`src/rtl/flag_sequencer.sv`:
```
// Flag index sequencer: synchronized/debounced buttons plus slideshow, commits only on frame_start.
// Latency: raw button edge to cmd_pending = 2 + DEBOUNCE_CYCLES clocks; index update on the next frame_start.
// No backpressure: manual commands coalesce last-wins while pending; same-cycle commands resolve by priority.
module flag_sequencer #(
    parameter int IDX_W           = 7,
    parameter int DEBOUNCE_CYCLES = 65536,
    parameter int HOLD_FRAMES     = 120
) (
    input  logic             clk,
    input  logic             reset,
    input  logic             btn_zero,
    input  logic             btn_next,
    input  logic             btn_prev,
    input  logic             btn_load,
    input  logic [IDX_W-1:0] load_value,
    input  logic             auto_en,
    input  logic [IDX_W-1:0] max_index,
    input  logic             frame_start,
    output logic [IDX_W-1:0] flag_index,
    output logic             index_changed,
    output logic             cmd_pending
);

    localparam int CW = $clog2(DEBOUNCE_CYCLES) + 1;
    localparam int DW = (HOLD_FRAMES > 1) ? $clog2(HOLD_FRAMES) : 1;

    localparam logic [CW-1:0]    DB_LAST   = CW'(DEBOUNCE_CYCLES - 1);
    localparam logic [CW-1:0]    DB_ONE    = CW'(1);
    localparam logic [DW-1:0]    HOLD_LAST = DW'(HOLD_FRAMES - 1);
    localparam logic [DW-1:0]    DW_ONE    = DW'(1);
    localparam logic [IDX_W-1:0] IDX_ONE   = IDX_W'(1);

    localparam logic [0:0] S_IDLE    = 1'b0;
    localparam logic [0:0] S_PENDING = 1'b1;

    localparam logic [1:0] OP_ZERO = 2'd0;
    localparam logic [1:0] OP_NEXT = 2'd1;
    localparam logic [1:0] OP_PREV = 2'd2;
    localparam logic [1:0] OP_LOAD = 2'd3;

    // Bit order doubles as priority order: bit 0 (zero) wins.
    logic [3:0] btn_raw;
    assign btn_raw = {btn_load, btn_prev, btn_next, btn_zero};

    logic [3:0]          bsync1_q, bsync2_q;
    logic                async1_q, async2_q;
    logic [3:0][CW-1:0]  dbc_q, dbc_d;
    logic [3:0]          deb_q, deb_d;
    logic [3:0]          rise;

    logic [0:0]          state_q, state_d;
    logic [1:0]          op_q, op_d;
    logic [IDX_W-1:0]    ld_q, ld_d;
    logic [IDX_W-1:0]    idx_q, idx_d;
    logic                chg_q, chg_d;
    logic [DW-1:0]       dwell_q, dwell_d;

    logic                cmd_vld;
    logic [1:0]          cmd_op;
    logic [IDX_W-1:0]    load_clamped;
    logic [IDX_W-1:0]    idx_next, idx_prev;
    logic                commit;

    // Two-flop synchronizers for the raw buttons and the slideshow enable.
    always_ff @(posedge clk or posedge reset) begin
        if (reset) begin
            bsync1_q <= '0;
            bsync2_q <= '0;
            async1_q <= 1'b0;
            async2_q <= 1'b0;
        end else begin
            bsync1_q <= btn_raw;
            bsync2_q <= bsync1_q;
            async1_q <= auto_en;
            async2_q <= async1_q;
        end
    end

    // Debounce: count consecutive clocks the synchronized level disagrees; flip on the last one.
    always_comb begin
        dbc_d = dbc_q;
        deb_d = deb_q;
        rise  = '0;
        for (int i = 0; i < 4; i++) begin
            if (bsync2_q[i] == deb_q[i]) begin
                dbc_d[i] = '0;
            end else if (dbc_q[i] == DB_LAST) begin
                deb_d[i] = bsync2_q[i];
                dbc_d[i] = '0;
                rise[i]  = bsync2_q[i];
            end else begin
                dbc_d[i] = dbc_q[i] + DB_ONE;
            end
        end
    end

    // Debounce state registers.
    always_ff @(posedge clk or posedge reset) begin
        if (reset) begin
            dbc_q <= '0;
            deb_q <= '0;
        end else begin
            dbc_q <= dbc_d;
            deb_q <= deb_d;
        end
    end

    // Command decode with priority zero > next > prev > load; wrap arithmetic on current max.
    always_comb begin
        cmd_vld      = |rise;
        cmd_op       = OP_LOAD;
        if (rise[0])      cmd_op = OP_ZERO;
        else if (rise[1]) cmd_op = OP_NEXT;
        else if (rise[2]) cmd_op = OP_PREV;
        load_clamped = (load_value > max_index) ? max_index : load_value;
        idx_next     = (idx_q < max_index) ? idx_q + IDX_ONE : '0;
        idx_prev     = ((idx_q != '0) && (idx_q <= max_index)) ? idx_q - IDX_ONE : max_index;
    end

    // Sequencer: commit a pending command or auto-advance on frame_start, then latch any new command.
    always_comb begin
        state_d = state_q;
        op_d    = op_q;
        ld_d    = ld_q;
        idx_d   = idx_q;
        chg_d   = 1'b0;
        dwell_d = dwell_q;
        commit  = (state_q == S_PENDING) && frame_start;

        if (commit) begin
            case (op_q)
                OP_ZERO: idx_d = '0;
                OP_NEXT: idx_d = idx_next;
                OP_PREV: idx_d = idx_prev;
                default: idx_d = ld_q;
            endcase
            chg_d   = 1'b1;
            dwell_d = '0;
            state_d = S_IDLE;
        end else if ((state_q == S_IDLE) && frame_start && async2_q) begin
            if (dwell_q == HOLD_LAST) begin
                idx_d   = idx_next;
                chg_d   = 1'b1;
                dwell_d = '0;
            end else begin
                dwell_d = dwell_q + DW_ONE;
            end
        end

        // A command on the commit clock is held for the following frame, never applied now.
        if (cmd_vld) begin
            state_d = S_PENDING;
            op_d    = cmd_op;
            if (cmd_op == OP_LOAD) ld_d = load_clamped;
        end

        if (!async2_q) dwell_d = '0;
    end

    // Sequencer state registers.
    always_ff @(posedge clk or posedge reset) begin
        if (reset) begin
            state_q <= S_IDLE;
            op_q    <= OP_ZERO;
            ld_q    <= '0;
            idx_q   <= '0;
            chg_q   <= 1'b0;
            dwell_q <= '0;
        end else begin
            state_q <= state_d;
            op_q    <= op_d;
            ld_q    <= ld_d;
            idx_q   <= idx_d;
            chg_q   <= chg_d;
            dwell_q <= dwell_d;
        end
    end

    assign flag_index    = idx_q;
    assign index_changed = chg_q;
    assign cmd_pending   = (state_q == S_PENDING);

endmodule

```
`config.mk`:
```
export PLATFORM = asap7
export DESIGN_NAME = flag_sequencer
export DESIGN_NICKNAME = d
export VERILOG_FILES = /design/src/rtl/flag_sequencer.sv
export SDC_FILE = /design/constraint.sdc
export NUM_CORES = 1
export LEC_CHECK = 0
export ABC_AREA = 1
export ABC_CLOCK_PERIOD_IN_PS = 480
export CAP_MARGIN = 10
export CORE_MARGIN = 0.75
export CORE_UTILIZATION = 43
export CORNER = TC
export DETAILED_ROUTE_END_ITERATION = 10
export DONT_BUFFER_PORTS = 1
export HOLD_SLACK_MARGIN = 5.0
export PLACE_DENSITY_LB_ADDON = 0.2
export SYNTH_ARGS = -nofsm -noshare
export SYNTH_HDL_FRONTEND = slang
export SYNTH_SLANG_ARGS = --single-unit
```
`constraint.sdc`:
```
# times in ps, capacitances in fF
create_clock -name clk -period 480 [get_ports clk]
set_input_delay 96 -clock clk [delete_from_list [all_inputs] [get_ports clk]]
set_output_delay 96 -clock clk [all_outputs]
set_load 2 [all_outputs]
```
# Word level (Yosys, flattened, before mapping)
# Cells that the tools add are included.
# totals
reg_bits,107
input_bits,22
out_inout_bits,9
elab_cells,97
# op_classes
addsub,7
magnitude_cmp,3
eq_ne,13
n_mux,35
bitwise_logic,5
n_reduce_logical,16
# op_table
operator,count
$mux W17,8
$mux W7,10
$add A17 B1 Y17 const B,4
$eq A17 B16 Y1 const B,4
$pmux W7 S3,1
$add A7 B1 Y7 const B,2
$mux W1,14
$reduce_and A2 Y1,6
$eq A7 B7 Y1 const B,1
$gt A7 B7 Y1,1
$le A7 B7 Y1,1
$lt A7 B7 Y1,1
$reduce_bool A7 Y1,1
$sub A7 B1 Y7 const B,1
$reduce_bool A2 Y1,3
$not A1 Y1,5
$eq A1 B1 Y1,4
$eq A2 B2 Y1 const B,2
$logic_and A1 B1 Y1,4
$mux W2,2
$reduce_or A4 Y1,1
$ne A3 B1 Y1 const B,1
$eq A2 B1 Y1 const B,1
$logic_not A2 Y1,1

# Longest topological paths before layout
# Gate-level depths: netlist of run 1.
# logic_depth
word_depth,8
mapped_depth,13
depth_no_buf,12

# Worst setup path before layout of run 1
# Ideal clock, no wire load.
# synth_timing
kind,register to register
from,register dbc_q[51] (netlist bit)
to,register ld_q[0]
setup_time_ps,21.4
arrival_ps,290.5
required_ps,458.6
slack_ps,168.1
stages_incl_launch_ff,11
n_path_buf,0
period_less_slack_ps,311.9
path_cell_list,DFFASRHQNx1 -> NOR2x2 -> NAND3x2 -> NOR3x2 -> NAND3x2 -> NOR2x2 -> NAND2x2 -> NOR2x2 -> NAND2x2 -> OAI21x1 -> NAND2x2
# synth_via
elab_chain_cells,5
# synth_lines
element,line,rtl
start: declaration,47,"logic [3:0][CW-1:0] dbc_q, dbc_d;"
start signal: assignment,100,dbc_q <= '0;
start signal: assignment,103,dbc_q <= dbc_d;
$eq A17 B16 Y1,87,end else if (dbc_q[i] == DB_LAST) begin
$mux W1,87,
$mux W1,85,if (bsync2_q[i] == deb_q[i]) begin
$reduce_or A4 Y1,110,cmd_vld = |rise;
$reduce_and A2 Y1 (no line),n/a,
end signal: assignment,172,ld_q <= ld_d;
end: declaration,53,"logic [IDX_W-1:0] ld_q, ld_d;"
# No other way between the ends.
# A chain may end at the register's enable or synchronous reset.

# Final worst setup path of run 1
# layout_timing
from,register dbc_q[0] (netlist bit)
to,register ld_q[4]
# layout_via
elab_chain_cells,6
word_cells_on_any_way,7
cone_classes,eq/ne (2); mux (3); reduce/logical (2)
# layout_lines
element,line,rtl
$eq A17 B16 Y1 (*),87,
$mux W1 (*),87,
$mux W1 (*),85,
$mux W2,112,if (rise[0]) cmd_op = OP_ZERO;
$eq A2 B2 Y1,154,if (cmd_op == OP_LOAD) ld_d = load_clamped;
$reduce_and A2 Y1 (no line) (*),n/a,
# Mark *: on every way between the ends. The rest lies on a longest branch, timed or not.

==> flow_metrics.py, run 1 <==
metrics = {
    "run_status": {
        "status": "complete, no violations",
    },
    "critical_path": {
        "crit_arrival_ps": 441,
        "path_max_fanout": 10,
        "worstSetupStartpointType": "flip-flop",
        "crit-reg2reg-launch": "dbc_q[0]$_DFF_PP0_",
        "endpoint_kind": "flip-flop",
        "r2r.worst_path.cells": 9,
        "crit_path_start": "dbc_q[0]$_DFF_PP0_",
        "required_ps": 543,
        "worstSetupPathType": "flip-flop to flip-flop",
    },
    "synthesis": {
        "async_reset_ff_share_pct": 100,
        "yosysMostFrequentCell": "INVx1",
        "yosysTopAreaCell": "DFFASRHQNx1",
        "synth.top_cell.area_share_pct": 43.2,
        "syn-cell-area_um2": 93.9,
        "synth-main-ff-cell": "DFFASRHQNx1",
        "syn_avg_cell_area_um2": 0.141,
        "ys_top_cells_by_area": "DFFASRHQNx1 (43%), AND3x1 (6.7%), NAND2x1 (6.7%)",
        "synth_seq_cells": 107,
        "yosys_warnings": 1,
        "synth_commonest_cells": "INVx1 (121), DFFASRHQNx1 (107), AND3x1 (72), NAND2x1 (72), NOR2x1 (50)",
        "yosysSeqAreaShare_pct": 43.2,
        "postSynthCellCount": 665,
        "synth_cell_types": 38,
    },
    "clock_tree": {
        "hold_buffers": 5,
        "path_clk_slew_ps": 35,
        "cts.repair.resized": 0,
        "clockRootBuffer": "BUFx4",
        "htree_num_levels": 3,
        "numClockSinks": 107,
        "clk_latency_ps": 70,
        "cts_setup_buffers": 0,
        "cts_buffer_depth": 2,
        "cts_made_buffers": 9,
        "cts_tree": "built",
    },
    "pwr": {
        "switching_share_pct": 38.4,
        "p_per_area_mw_per_mm2": 3840,
        "power_frac_comb_pct": 17.5,
        "clkPwrFrac_pct": 37.9,
        "seqPwrFrac_pct": 44.6,
        "ir_drop_mv": 1.55,
        "p_leak_nw": 64.4,
        "intPower_mw": 0.244,
        "p_sw_mw": 0.152,
    },
    "worst_hold_path": {
        "worstHoldStart": "btn_zero",
        "hold_depth": 1,
        "holdCritPathClass": "input pin to flip-flop",
    },
    "timing": {
        "min_period_ps": 378,
        "rsz0062_at_grt": "false",
        "setup_viol": 0,
        "tightest_slew_ps": 225,
        "hold_viol": 0,
        "finalMaxSlewViolations": 0,
        "period_share_pct": 78.8,
        "max_clock_freq_ghz": 2.64,
        "finClkSkew_ps": 6.82,
        "fin_setup_tns_ps": 0,
        "relSlewSlack_pct": 29.8,
    },
    "detailed_routing": {
        "ant_nets": 0,
        "drtPass1Iterations": 4,
        "drt_iter0_drc": 121,
        "via_per_inst": 6.29,
        "drt_wl_total_um": 1450,
        "wl_per_cell_um": 1.63,
        "vias": 5600,
        "drcViolationCount": 0,
    },
    "grt": {
        "gr-total-overflow": 0,
        "track_usage_pct": 7.12,
        "grt_pass1_vias": 5492,
        "grt_max_degree": 70,
        "grt_first_pass_wirelength_um": 2510,
    },
    "die": {
        "fp.dieArea_um2": 265,
        "core_um2": 215,
        "start_util_pct": 43.7,
        "ios": 31,
        "rows": 54,
        "die_h_um": 16.3,
        "fp.dieW_um": 16.3,
    },
    "cells_and_area": {
        "fill_cells": 1091,
        "seqCellArea_um2": 40.6,
        "final_area_um2": 103,
        "drive_gt1_share_pct": 16.1,
        "area_growth_pct": 9.94,
        "diodes": 0,
        "final_nets": 799,
        "multi_input_area_um2": 46.4,
    },
    "placement": {
        "place_area_um2": 101,
        "dp_hpwl_um": 1110,
        "gp_congestion": 0.530,
        "port_buffers": 0,
    },
    "flow_run": {
        "maxCapViolations": 0,
    },
}
==> through the flow <==
stage | hold WS [ps] | std cells | util (%) | power, mW | setup slack, ps
floorplan | 46.6 | 771 | - | 0.248 | 98.9
global placement | 48.6 | 869 | 46.8 | 0.250 | 121
detailed placement | 48.5 | 869 | 46.8 | 0.251 | 112
CTS | 18.8 | 890 | 48.0 | 0.399 | 104
global route | 13.6 | 890 | 48.0 | 0.412 | 85.4
finish | 20.3 | 890 | 48.0 | 0.396 | 102
==> cell usage in the layout (no fill, tap or decap), types with 2 or more instances in the layout <==
master       instances
OAI21x1             26
NOR3x2               8
NAND2x1             72
MAJx2                2
AND2x2              15
AOI22x1              5
BUFx4                9
INVx1              120
OR3x1               13
INVx3                3
XNOR2x2              4
INVx2                3
OR2x2                2
AO22x1               2
NOR3x1               3
AND3x1              72
DFFASRHQNx1        107
TIEHIx1            107
AOI21x1             26
AO21x1              31
NOR2x2              15
AND4x1               3
INVx4                3
NOR2x1              50
NAND3x1             13
NAND3x2              8
BUFx2                5
INVx5                2
OA21x2              18
XOR2x2               8
NAND2x2             16
==> kinds of logic (layout without fill, tap and decap cells) <==
group / count (synthesis) / after routing / share of synthesized area [%]
AO/OA/AOI/OAI: 110 / 110 / 12.6
other: 1 / 107 / 0.0466
XOR/XNOR: 14 / 14 / 2.42
flip-flops: 107 / 107 / 43.2
buffers and inverters: 138 / 149 / 7.34
AND/OR/NAND/NOR: 293 / 293 / 34.1
adder cells (fa/ha/maj): 2 / 2 / 0.280
==> layout make-up <==
class	count	area share, %
multi-input cells	419	44.9
well taps	108	3.05
clock inverters	6	1.03
tie cells	107	4.53
repair buffers	6	0.494
flip-flops and latches	107	39.3
clock buffers	10	1.09
inverters	127	5.56
==> power groups by stage <==
| stage | registers [mW] | clock network [mW] | logic, mW |
|---|---|---|---|
| global placement | 0.182 | 0 | 0.0679 |
| finish | 0.177 | 0.150 | 0.0693 |
| CTS | 0.177 | 0.153 | 0.0694 |
| global route | 0.177 | 0.161 | 0.0737 |
| detailed placement | 0.183 | 0 | 0.0684 |
| floorplan | 0.180 | 0 | 0.0679 |
==> state kept, by name, summed over array words and instances (netlist names) <==
register / flops
dbc_q: 68
async1_q: 1
deb_q: 4
ld_q: 7
op_q: 2
async2_q: 1
bsync1_q: 4
index_changed: 1
dwell_q: 7
cmd_pending: 1
flag_index: 7
bsync2_q: 4
==> worst max-delay path, stage by stage (launching register included) <==
cell and delay (ps):
DFFASRHQNx1 77, NOR2x2 30, NAND3x2 29, NOR3x2 27
NAND3x2 27, NOR3x2 23, AOI21x1 71, INVx4 38
OAI21x1 29, NAND2x2 11
==> layer usage <==
metal,share of wire [%],routed length [µm],GRT usage (%)
M3,54,776,15.3
M5,1.8,26,1.52
M6,0,0,0
M4,5.2,75,1.91
M7,0,0,0
M2,39,570,15.8
==> path summary, 6_finish.rpt <==
path / slack, ps / to
max in group asynchronous: 316 / dbc_q[24]$_DFF_PP0_
worst min register to register: 46 / bsync2_q[2]$_DFF_PP0_
worst max register to register: 102 / ld_q[4]$_DFFE_PP0P_
worst min-delay path: 20 / bsync1_q[0]$_DFF_PP0_
min in group asynchronous: 47 / dbc_q[13]$_DFF_PP0_
worst max-delay path: 102 / ld_q[4]$_DFFE_PP0P_
Note: power is estimated with default switching activity, not from simulation.
==> run 2, diff against run 1 <==
--- a/config.mk
+++ b/config.mk
@@ -6,7 +6,7 @@
 export NUM_CORES = 1
 export LEC_CHECK = 0
 export ABC_AREA = 1
-export ABC_CLOCK_PERIOD_IN_PS = 480
+export ABC_CLOCK_PERIOD_IN_PS = 330
 export CAP_MARGIN = 10
 export CORE_MARGIN = 0.75
 export CORE_UTILIZATION = 43
==> constraint.sdc (replaced) <==
# times in ps, capacitances in fF
create_clock -name clk -period 330 [get_ports clk]
set_input_delay 66 -clock clk [delete_from_list [all_inputs] [get_ports clk]]
set_output_delay 66 -clock clk [all_outputs]
set_load 2 [all_outputs]
==> run 2 against run 1 <==
Effect of this change: die area is the same; non-clock buffer count up 42; cell count rose by 4.6%; maximum frequency rose by 18%; critical path depth increased by 1; critical endpoint is now ld_q[1]$_DFFE_PP0P_; largest power group unchanged; highest routed layer unchanged.
==> flow_metrics.py, run 2 (synthesis results as in run 1) <==
metrics = {
    "detailed_routing": {
        "drcViolationCount": 0,
        "vias": 5767,
        "drt_iter0_drc": 93,
        "drt_wl_total_um": 1470,
        "wl_per_cell_um": 1.58,
        "via_per_inst": 6.19,
        "drtPass1Iterations": 3,
        "ant_nets": 0,
    },
    "cells_and_area": {
        "fill_cells": 1093,
        "regMostFlops": "dbc_q",
        "final_nets": 841,
        "drive_gt1_share_pct": 20.5,
        "post-route-util_pct": 49.7,
        "area_growth_pct": 13.7,
        "final_area_um2": 107,
        "final_cell_mix": "INVx1 (120), DFFASRHQNx1 (107), TIEHIx1 (107), AND3x1 (72), NAND2x1 (71)",
        "largest_reg_flops": 68,
        "layout.cells.most_common": "INVx1",
        "diodes": 0,
    },
    "die": {
        "core_um2": 215,
        "rows": 54,
        "die_h_um": 16.3,
        "ios": 31,
        "fp.dieArea_um2": 265,
        "fp.dieW_um": 16.3,
        "start_util_pct": 43.7,
    },
    "timing": {
        "rsz0062_at_grt": "true",
        "finClkSkew_ps": 5.82,
        "hold_viol": 0,
        "fin_setup_tns_ps": 0,
        "finalMaxSlewViolations": 0,
        "max_clock_freq_ghz": 3.12,
        "relSlewSlack_pct": 60.6,
        "hold_ws_ps": 11.2,
        "min_period_ps": 321,
        "period_share_pct": 97.3,
        "finalWorstSetupSlack_ps": 9.02,
        "setup_viol": 0,
        "tightest_slew_ps": 126,
    },
    "grt": {
        "track_usage_pct": 7.18,
        "gr-total-overflow": 0,
        "grt_first_pass_wirelength_um": 2520,
        "grt_pass1_vias": 5578,
        "grt_max_degree": 44,
    },
    "placement": {
        "place_area_um2": 102,
        "dp_hpwl_um": 1130,
        "preCtsSetupSlack_ps": -1.54,
        "port_buffers": 0,
        "gp_congestion": 0.533,
    },
    "critical_path": {
        "worstSetupPathType": "flip-flop to flip-flop",
        "crit_arrival_ps": 383,
        "endpoint_kind": "flip-flop",
        "r2r.worst_path.cells": 10,
        "worstSetupStartpointType": "flip-flop",
        "path_max_fanout": 8,
        "required_ps": 392,
    },
    "clock_tree": {
        "htree_num_levels": 3,
        "cts_made_buffers": 9,
        "cts_tree": "built",
        "cts_buffer_depth": 2,
        "clk_latency_ps": 68,
        "numClockSinks": 107,
        "clockRootBuffer": "BUFx4",
        "path_clk_slew_ps": 32,
    },
    "pwr": {
        "clkPwrFrac_pct": 36.1,
        "switching_share_pct": 36.6,
        "intPower_mw": 0.364,
        "p_sw_mw": 0.210,
        "seqPwrFrac_pct": 44.3,
        "ir_drop_mv": 2.42,
        "power_frac_comb_pct": 19.6,
        "p_per_area_mw_per_mm2": 5370,
        "p_leak_nw": 71.4,
    },
    "worst_hold_path": {
        "holdCritPathClass": "input pin to flip-flop",
        "hold_depth": 2,
    },
    "flow_run": {
        "maxCapViolations": 0,
    },
    "run_status": {
        "status": "complete, no violations",
    },
}
## run 2: cell types whose count changed in the layout (fill, tap and decap cells not counted), sizes merged
cell and delta:
INV -1, CKINVDC -1, BUF +43
## run 2: timing repair
| item | CTS | global route |
|---|---|---|
| pin swaps | 0 | 17 |
| hold buffers | 11 | 1 |
| cloned | 0 | 0 |
| setup buffers | 1 | 15 |
| endpoints found under the setup margin | 7 | 9 |
| hold endpoints to repair | 37 | 1 |
| resized for setup | 2 | 2 |
## run 2: worst paths after layout
| path | startpoint | endpoint | slack (ps) |
|---|---|---|---|
| min | btn_load | bsync1_q[3]$_DFF_PP0_ | 11 |
| min in group asynchronous | reset | dbc_q[5]$_DFF_PP0_ | 14 |
| min reg2reg | bsync1_q[0]$_DFF_PP0_ | bsync2_q[0]$_DFF_PP0_ | 46 |
| max reg2reg | dbc_q[53]$_DFF_PP0_ | ld_q[1]$_DFFE_PP0P_ | 9 |
| max | dbc_q[53]$_DFF_PP0_ | ld_q[1]$_DFFE_PP0P_ | 9 |
| max in group asynchronous | reset | dbc_q[37]$_DFF_PP0_ | 218 |
## run 2: per-layer routing
| metal | GRT usage [%] | wire (µm) |
|---|---|---|
| M3 | 15.5 | 795 |
| M7 | 0 | 0 |
| M4 | 1.82 | 85 |
| M6 | 0 | 0 |
| M5 | 1.61 | 27 |
| M2 | 15.9 | 562 |
## run 2: worst max-delay path, cell delays in order, from the launching register on
cell	delay, ps
DFFASRHQNx1	77
NOR2x2	24
NAND3x2	27
NOR3x2	21
NAND3x2	30
BUFx6f	24
NOR3x2	12
NAND2x2	19
NOR2x2	29
NAND3x1	35
NAND2x2	11
## run 2: final cells by class
| class | instances | area [µm²] | area share [%] |
|---|---|---|---|
| clock inverters | 4 | 0.627 | 0.587 |
| well taps | 108 | 3.15 | 2.95 |
| multi-input cells | 419 | 46.5 | 43.5 |
| inverters | 127 | 5.74 | 5.38 |
| flip-flops and latches | 107 | 40.6 | 38.0 |
| tie cells | 107 | 4.68 | 4.38 |
| repair buffers | 48 | 4.26 | 3.99 |
| clock buffers | 11 | 1.27 | 1.19 |
## run 2: power by group through the flow
stage	clock network (mW)	registers, mW	logic, mW
after global placement	0	0.262	0.107
after CTS	0.213	0.254	0.111
final	0.207	0.254	0.113
after global routing	0.222	0.255	0.119
after floorplan	0	0.261	0.0988
after detailed placement	0	0.263	0.108
## run 2: per-stage QoR
stage,power [mW],std cells
final,0.574,931
after global routing,0.596,931
after CTS,0.579,915
after detailed placement,0.371,888
after global placement,0.370,888
after floorplan,0.360,771
==> run 3, diff against run 2 <==
--- a/config.mk
+++ b/config.mk
@@ -5,7 +5,6 @@
 export SDC_FILE = /design/constraint.sdc
 export NUM_CORES = 1
 export LEC_CHECK = 0
-export ABC_AREA = 1
 export ABC_CLOCK_PERIOD_IN_PS = 330
 export CAP_MARGIN = 10
 export CORE_MARGIN = 0.75
==> run 3 against run 2 <==
Effect of this change: global-route usage rose by 0.82 points; maximum frequency shrank 7.2%; synthesized area down 13%; highest routed layer unchanged; the run now ends with negative setup slack unresolved; clock skew is 0.14 ps lower.
==> flow_metrics.py, run 3 <==
metrics = {
    "run_status": {
        "status": "finished with violations",
        "violations": "negative setup slack",
    },
    "detailed_routing": {
        "dr_wl_m3_um": 722,
        "drcViolationCount": 0,
        "via_per_inst": 6.63,
        "ant_nets": 0,
        "m2_length_um": 582,
        "wl_per_cell_um": 1.71,
        "drt_wl_total_um": 1460,
        "drt_iter0_drc": 143,
        "route.m4.wl_um": 100,
        "drtPass1Iterations": 4,
        "vias": 5653,
    },
    "clock_tree": {
        "htree_num_levels": 3,
        "cts_buffer_depth": 2,
        "clockRootBuffer": "BUFx4",
        "numClockSinks": 107,
        "clk_latency_ps": 68,
        "cts_tree": "built",
        "path_clk_slew_ps": 31,
        "cts_made_buffers": 9,
    },
    "synthesis": {
        "synth-main-ff-cell": "DFFASRHQNx1",
        "synth_seq_cells": 107,
        "synth_cell_types": 35,
        "synth_comb_area_leader": "simple AND/OR/NAND/NOR gates",
        "synthAdderAreaFrac_pct": 0.161,
        "yosysTopAreaCell": "DFFASRHQNx1",
        "yosysSeqAreaShare_pct": 49.9,
        "ys_top_cells_by_area": "DFFASRHQNx1 (50%), AND3x1 (7.4%), OR3x1 (5.1%)",
        "synth_commonest_cells": "DFFASRHQNx1 (107), AND3x1 (69), INVx1 (47), OR3x1 (47), NAND2x1 (46)",
        "synth.top_cell.area_share_pct": 49.9,
        "yosys.area_share.simple_pct": 29.3,
        "yosysMostFrequentCell": "DFFASRHQNx1",
        "yosys_warnings": 1,
        "syn_avg_cell_area_um2": 0.151,
        "async_reset_ff_share_pct": 100,
        "postSynthCellCount": 540,
        "syn-cell-area_um2": 81.3,
        "synth_compound_area_share_pct": 11.1,
        "synth_xor_xnor_area_share_pct": 5.33,
    },
    "timing": {
        "tightest_slew_ps": 143,
        "period_share_pct": 105,
        "hold_viol": 0,
        "rsz0062_at_grt": "true",
        "min_period_ps": 346,
        "fin_setup_tns_ps": -113,
        "max_clock_freq_ghz": 2.89,
        "finalWorstSetupSlack_ps": -16.0,
        "finClkSkew_ps": 5.68,
        "finalMaxSlewViolations": 0,
        "relSlewSlack_pct": 55.3,
        "setup_viol": 10,
    },
    "grt": {
        "grt_first_pass_wirelength_um": 2420,
        "track_usage_pct": 7.99,
        "grt_max_degree": 47,
        "grt_pass1_vias": 5282,
        "gr-total-overflow": 0,
    },
    "cells_and_area": {
        "multi_input_area_um2": 37.7,
        "area_growth_pct": 22.1,
        "drive_gt1_share_pct": 31.9,
        "finalNonFillerCells": 853,
        "final_area_um2": 99.3,
        "seqCellArea_um2": 40.6,
        "final_cell_mix": "DFFASRHQNx1 (107), TIEHIx1 (107), BUFx3 (85), AND3x1 (69), OR3x1 (47)",
        "diodes": 0,
        "largest_reg_flops": 68,
        "final_nets": 770,
        "regMostFlops": "dbc_q",
        "fill_cells": 968,
    },
    "die": {
        "fp.dieArea_um2": 233,
        "die_h_um": 15.3,
        "start_util_pct": 43.9,
        "ios": 31,
        "fp.dieW_um": 15.3,
        "rows": 50,
        "core_um2": 185,
    },
    "critical_path": {
        "crit_family": "simple AND/OR/NAND/NOR gates",
        "crit_arrival_ps": 397,
        "path_max_fanout": 7,
        "crit_path_frequent_cell": "OR4x1",
        "crit_chain": "OR4x1, OR5x1, OR4x1, OA21x2, NAND2x2, OR3x1, AND3x2",
        "required_ps": 381,
        "critPathMaxStageDelay_ps": 65,
        "crit_slowest_cell": "DFFASRHQNx1",
        "critical_path_buf_inv_count": 0,
        "worstSetupPathType": "flip-flop to flip-flop",
        "worstSetupStartpointType": "flip-flop",
        "endpoint_kind": "flip-flop",
    },
    "placement": {
        "numPlacedInstances": 808,
        "preCtsSetupSlack_ps": -16.5,
        "gp_congestion": 0.589,
        "port_buffers": 0,
        "place_area_um2": 94.5,
        "dp_hpwl_um": 1060,
    },
    "pwr": {
        "p_leak_nw": 78.0,
        "ir_drop_mv": 2.16,
        "p_per_area_mw_per_mm2": 5540,
    },
    "worst_hold_path": {
        "holdCritPathClass": "input pin to flip-flop",
    },
    "flow_run": {
        "maxCapViolations": 0,
    },
}
-- run 3: changes by cell type after synthesis, moves of 14 or more --
cell / before / now
NOR2x2: 15 / 0
AO21x1: 31 / 17
NAND2x2: 16 / 1
OR3x1: 13 / 47
NAND2x1: 72 / 46
OR2x2: 2 / 28
NOR2x1: 50 / 15
INVx1: 121 / 47
AOI21x1: 26 / 7
-- run 3: timing repair --
action	in CTS	in global routing
gates cloned	1	0
endpoints found under the setup margin	13	14
setup buffers	7	5
hold buffers	13	3
endpoints found under the hold margin	19	6
resized for setup	5	1
pin swaps	16	16
-- run 3: metal layers --
layer,GRT usage [%],vias up,part of all wire (%)
M7,0,-,0
M2,18.9,3213,40
M1,-,2174,-
M6,0,0,0
M5,2.93,0,3.4
M4,1.78,34,6.9
M3,15.7,232,50
-- run 3: final timing paths --
path                                        from                    end  slack, ps  depth (start not counted)
max reg2reg                   dbc_q[7]$_DFF_PP0_    ld_q[3]$_DFFE_PP0P_        -16                          7
max in group asynchronous                  reset    dbc_q[59]$_DFF_PP0_        205                          3
min                                     btn_next  bsync1_q[1]$_DFF_PP0_         11                          2
min in group asynchronous                  reset    dbc_q[30]$_DFF_PP0_         25                          2
max                           dbc_q[7]$_DFF_PP0_    ld_q[3]$_DFFE_PP0P_        -16                          7
min reg2reg                bsync1_q[2]$_DFF_PP0_  bsync2_q[2]$_DFF_PP0_         42                          1
-- run 3: logic make-up after synthesis --
family	count (synthesis)
compound gates	77
xor+xnor	27
fa+ha+maj	1
flops	107
simple gates	264
buf+inv	63
other cells	1
-- run 3: power by group --
part	internal, mW	switching (mW)
Clock	0.103	0.128
Sequential	0.229	0.00443
Combinational	0.0382	0.0466
-- run 3: per-stage QoR --
step                      total power [mW]  hold WS [ps]  utilization [%]
after floorplan                      0.308          46.6                -
after global placement               0.320          46.9             51.0
after detailed placement             0.322          47.3             51.0
after CTS                            0.554          5.99             53.2
after global routing                 0.572          5.82             53.6
final                                0.550          11.4             53.6
-- run 3: cell type report --
type	count	share of cell area [%]
flip-flops and latches	107	40.9
clock buffers	13	1.72
inverters	47	2.10
multi-input cells	370	38.0
tie cells	107	4.72
well taps	100	2.94
repair buffers	106	9.40
clock inverters	3	0.308
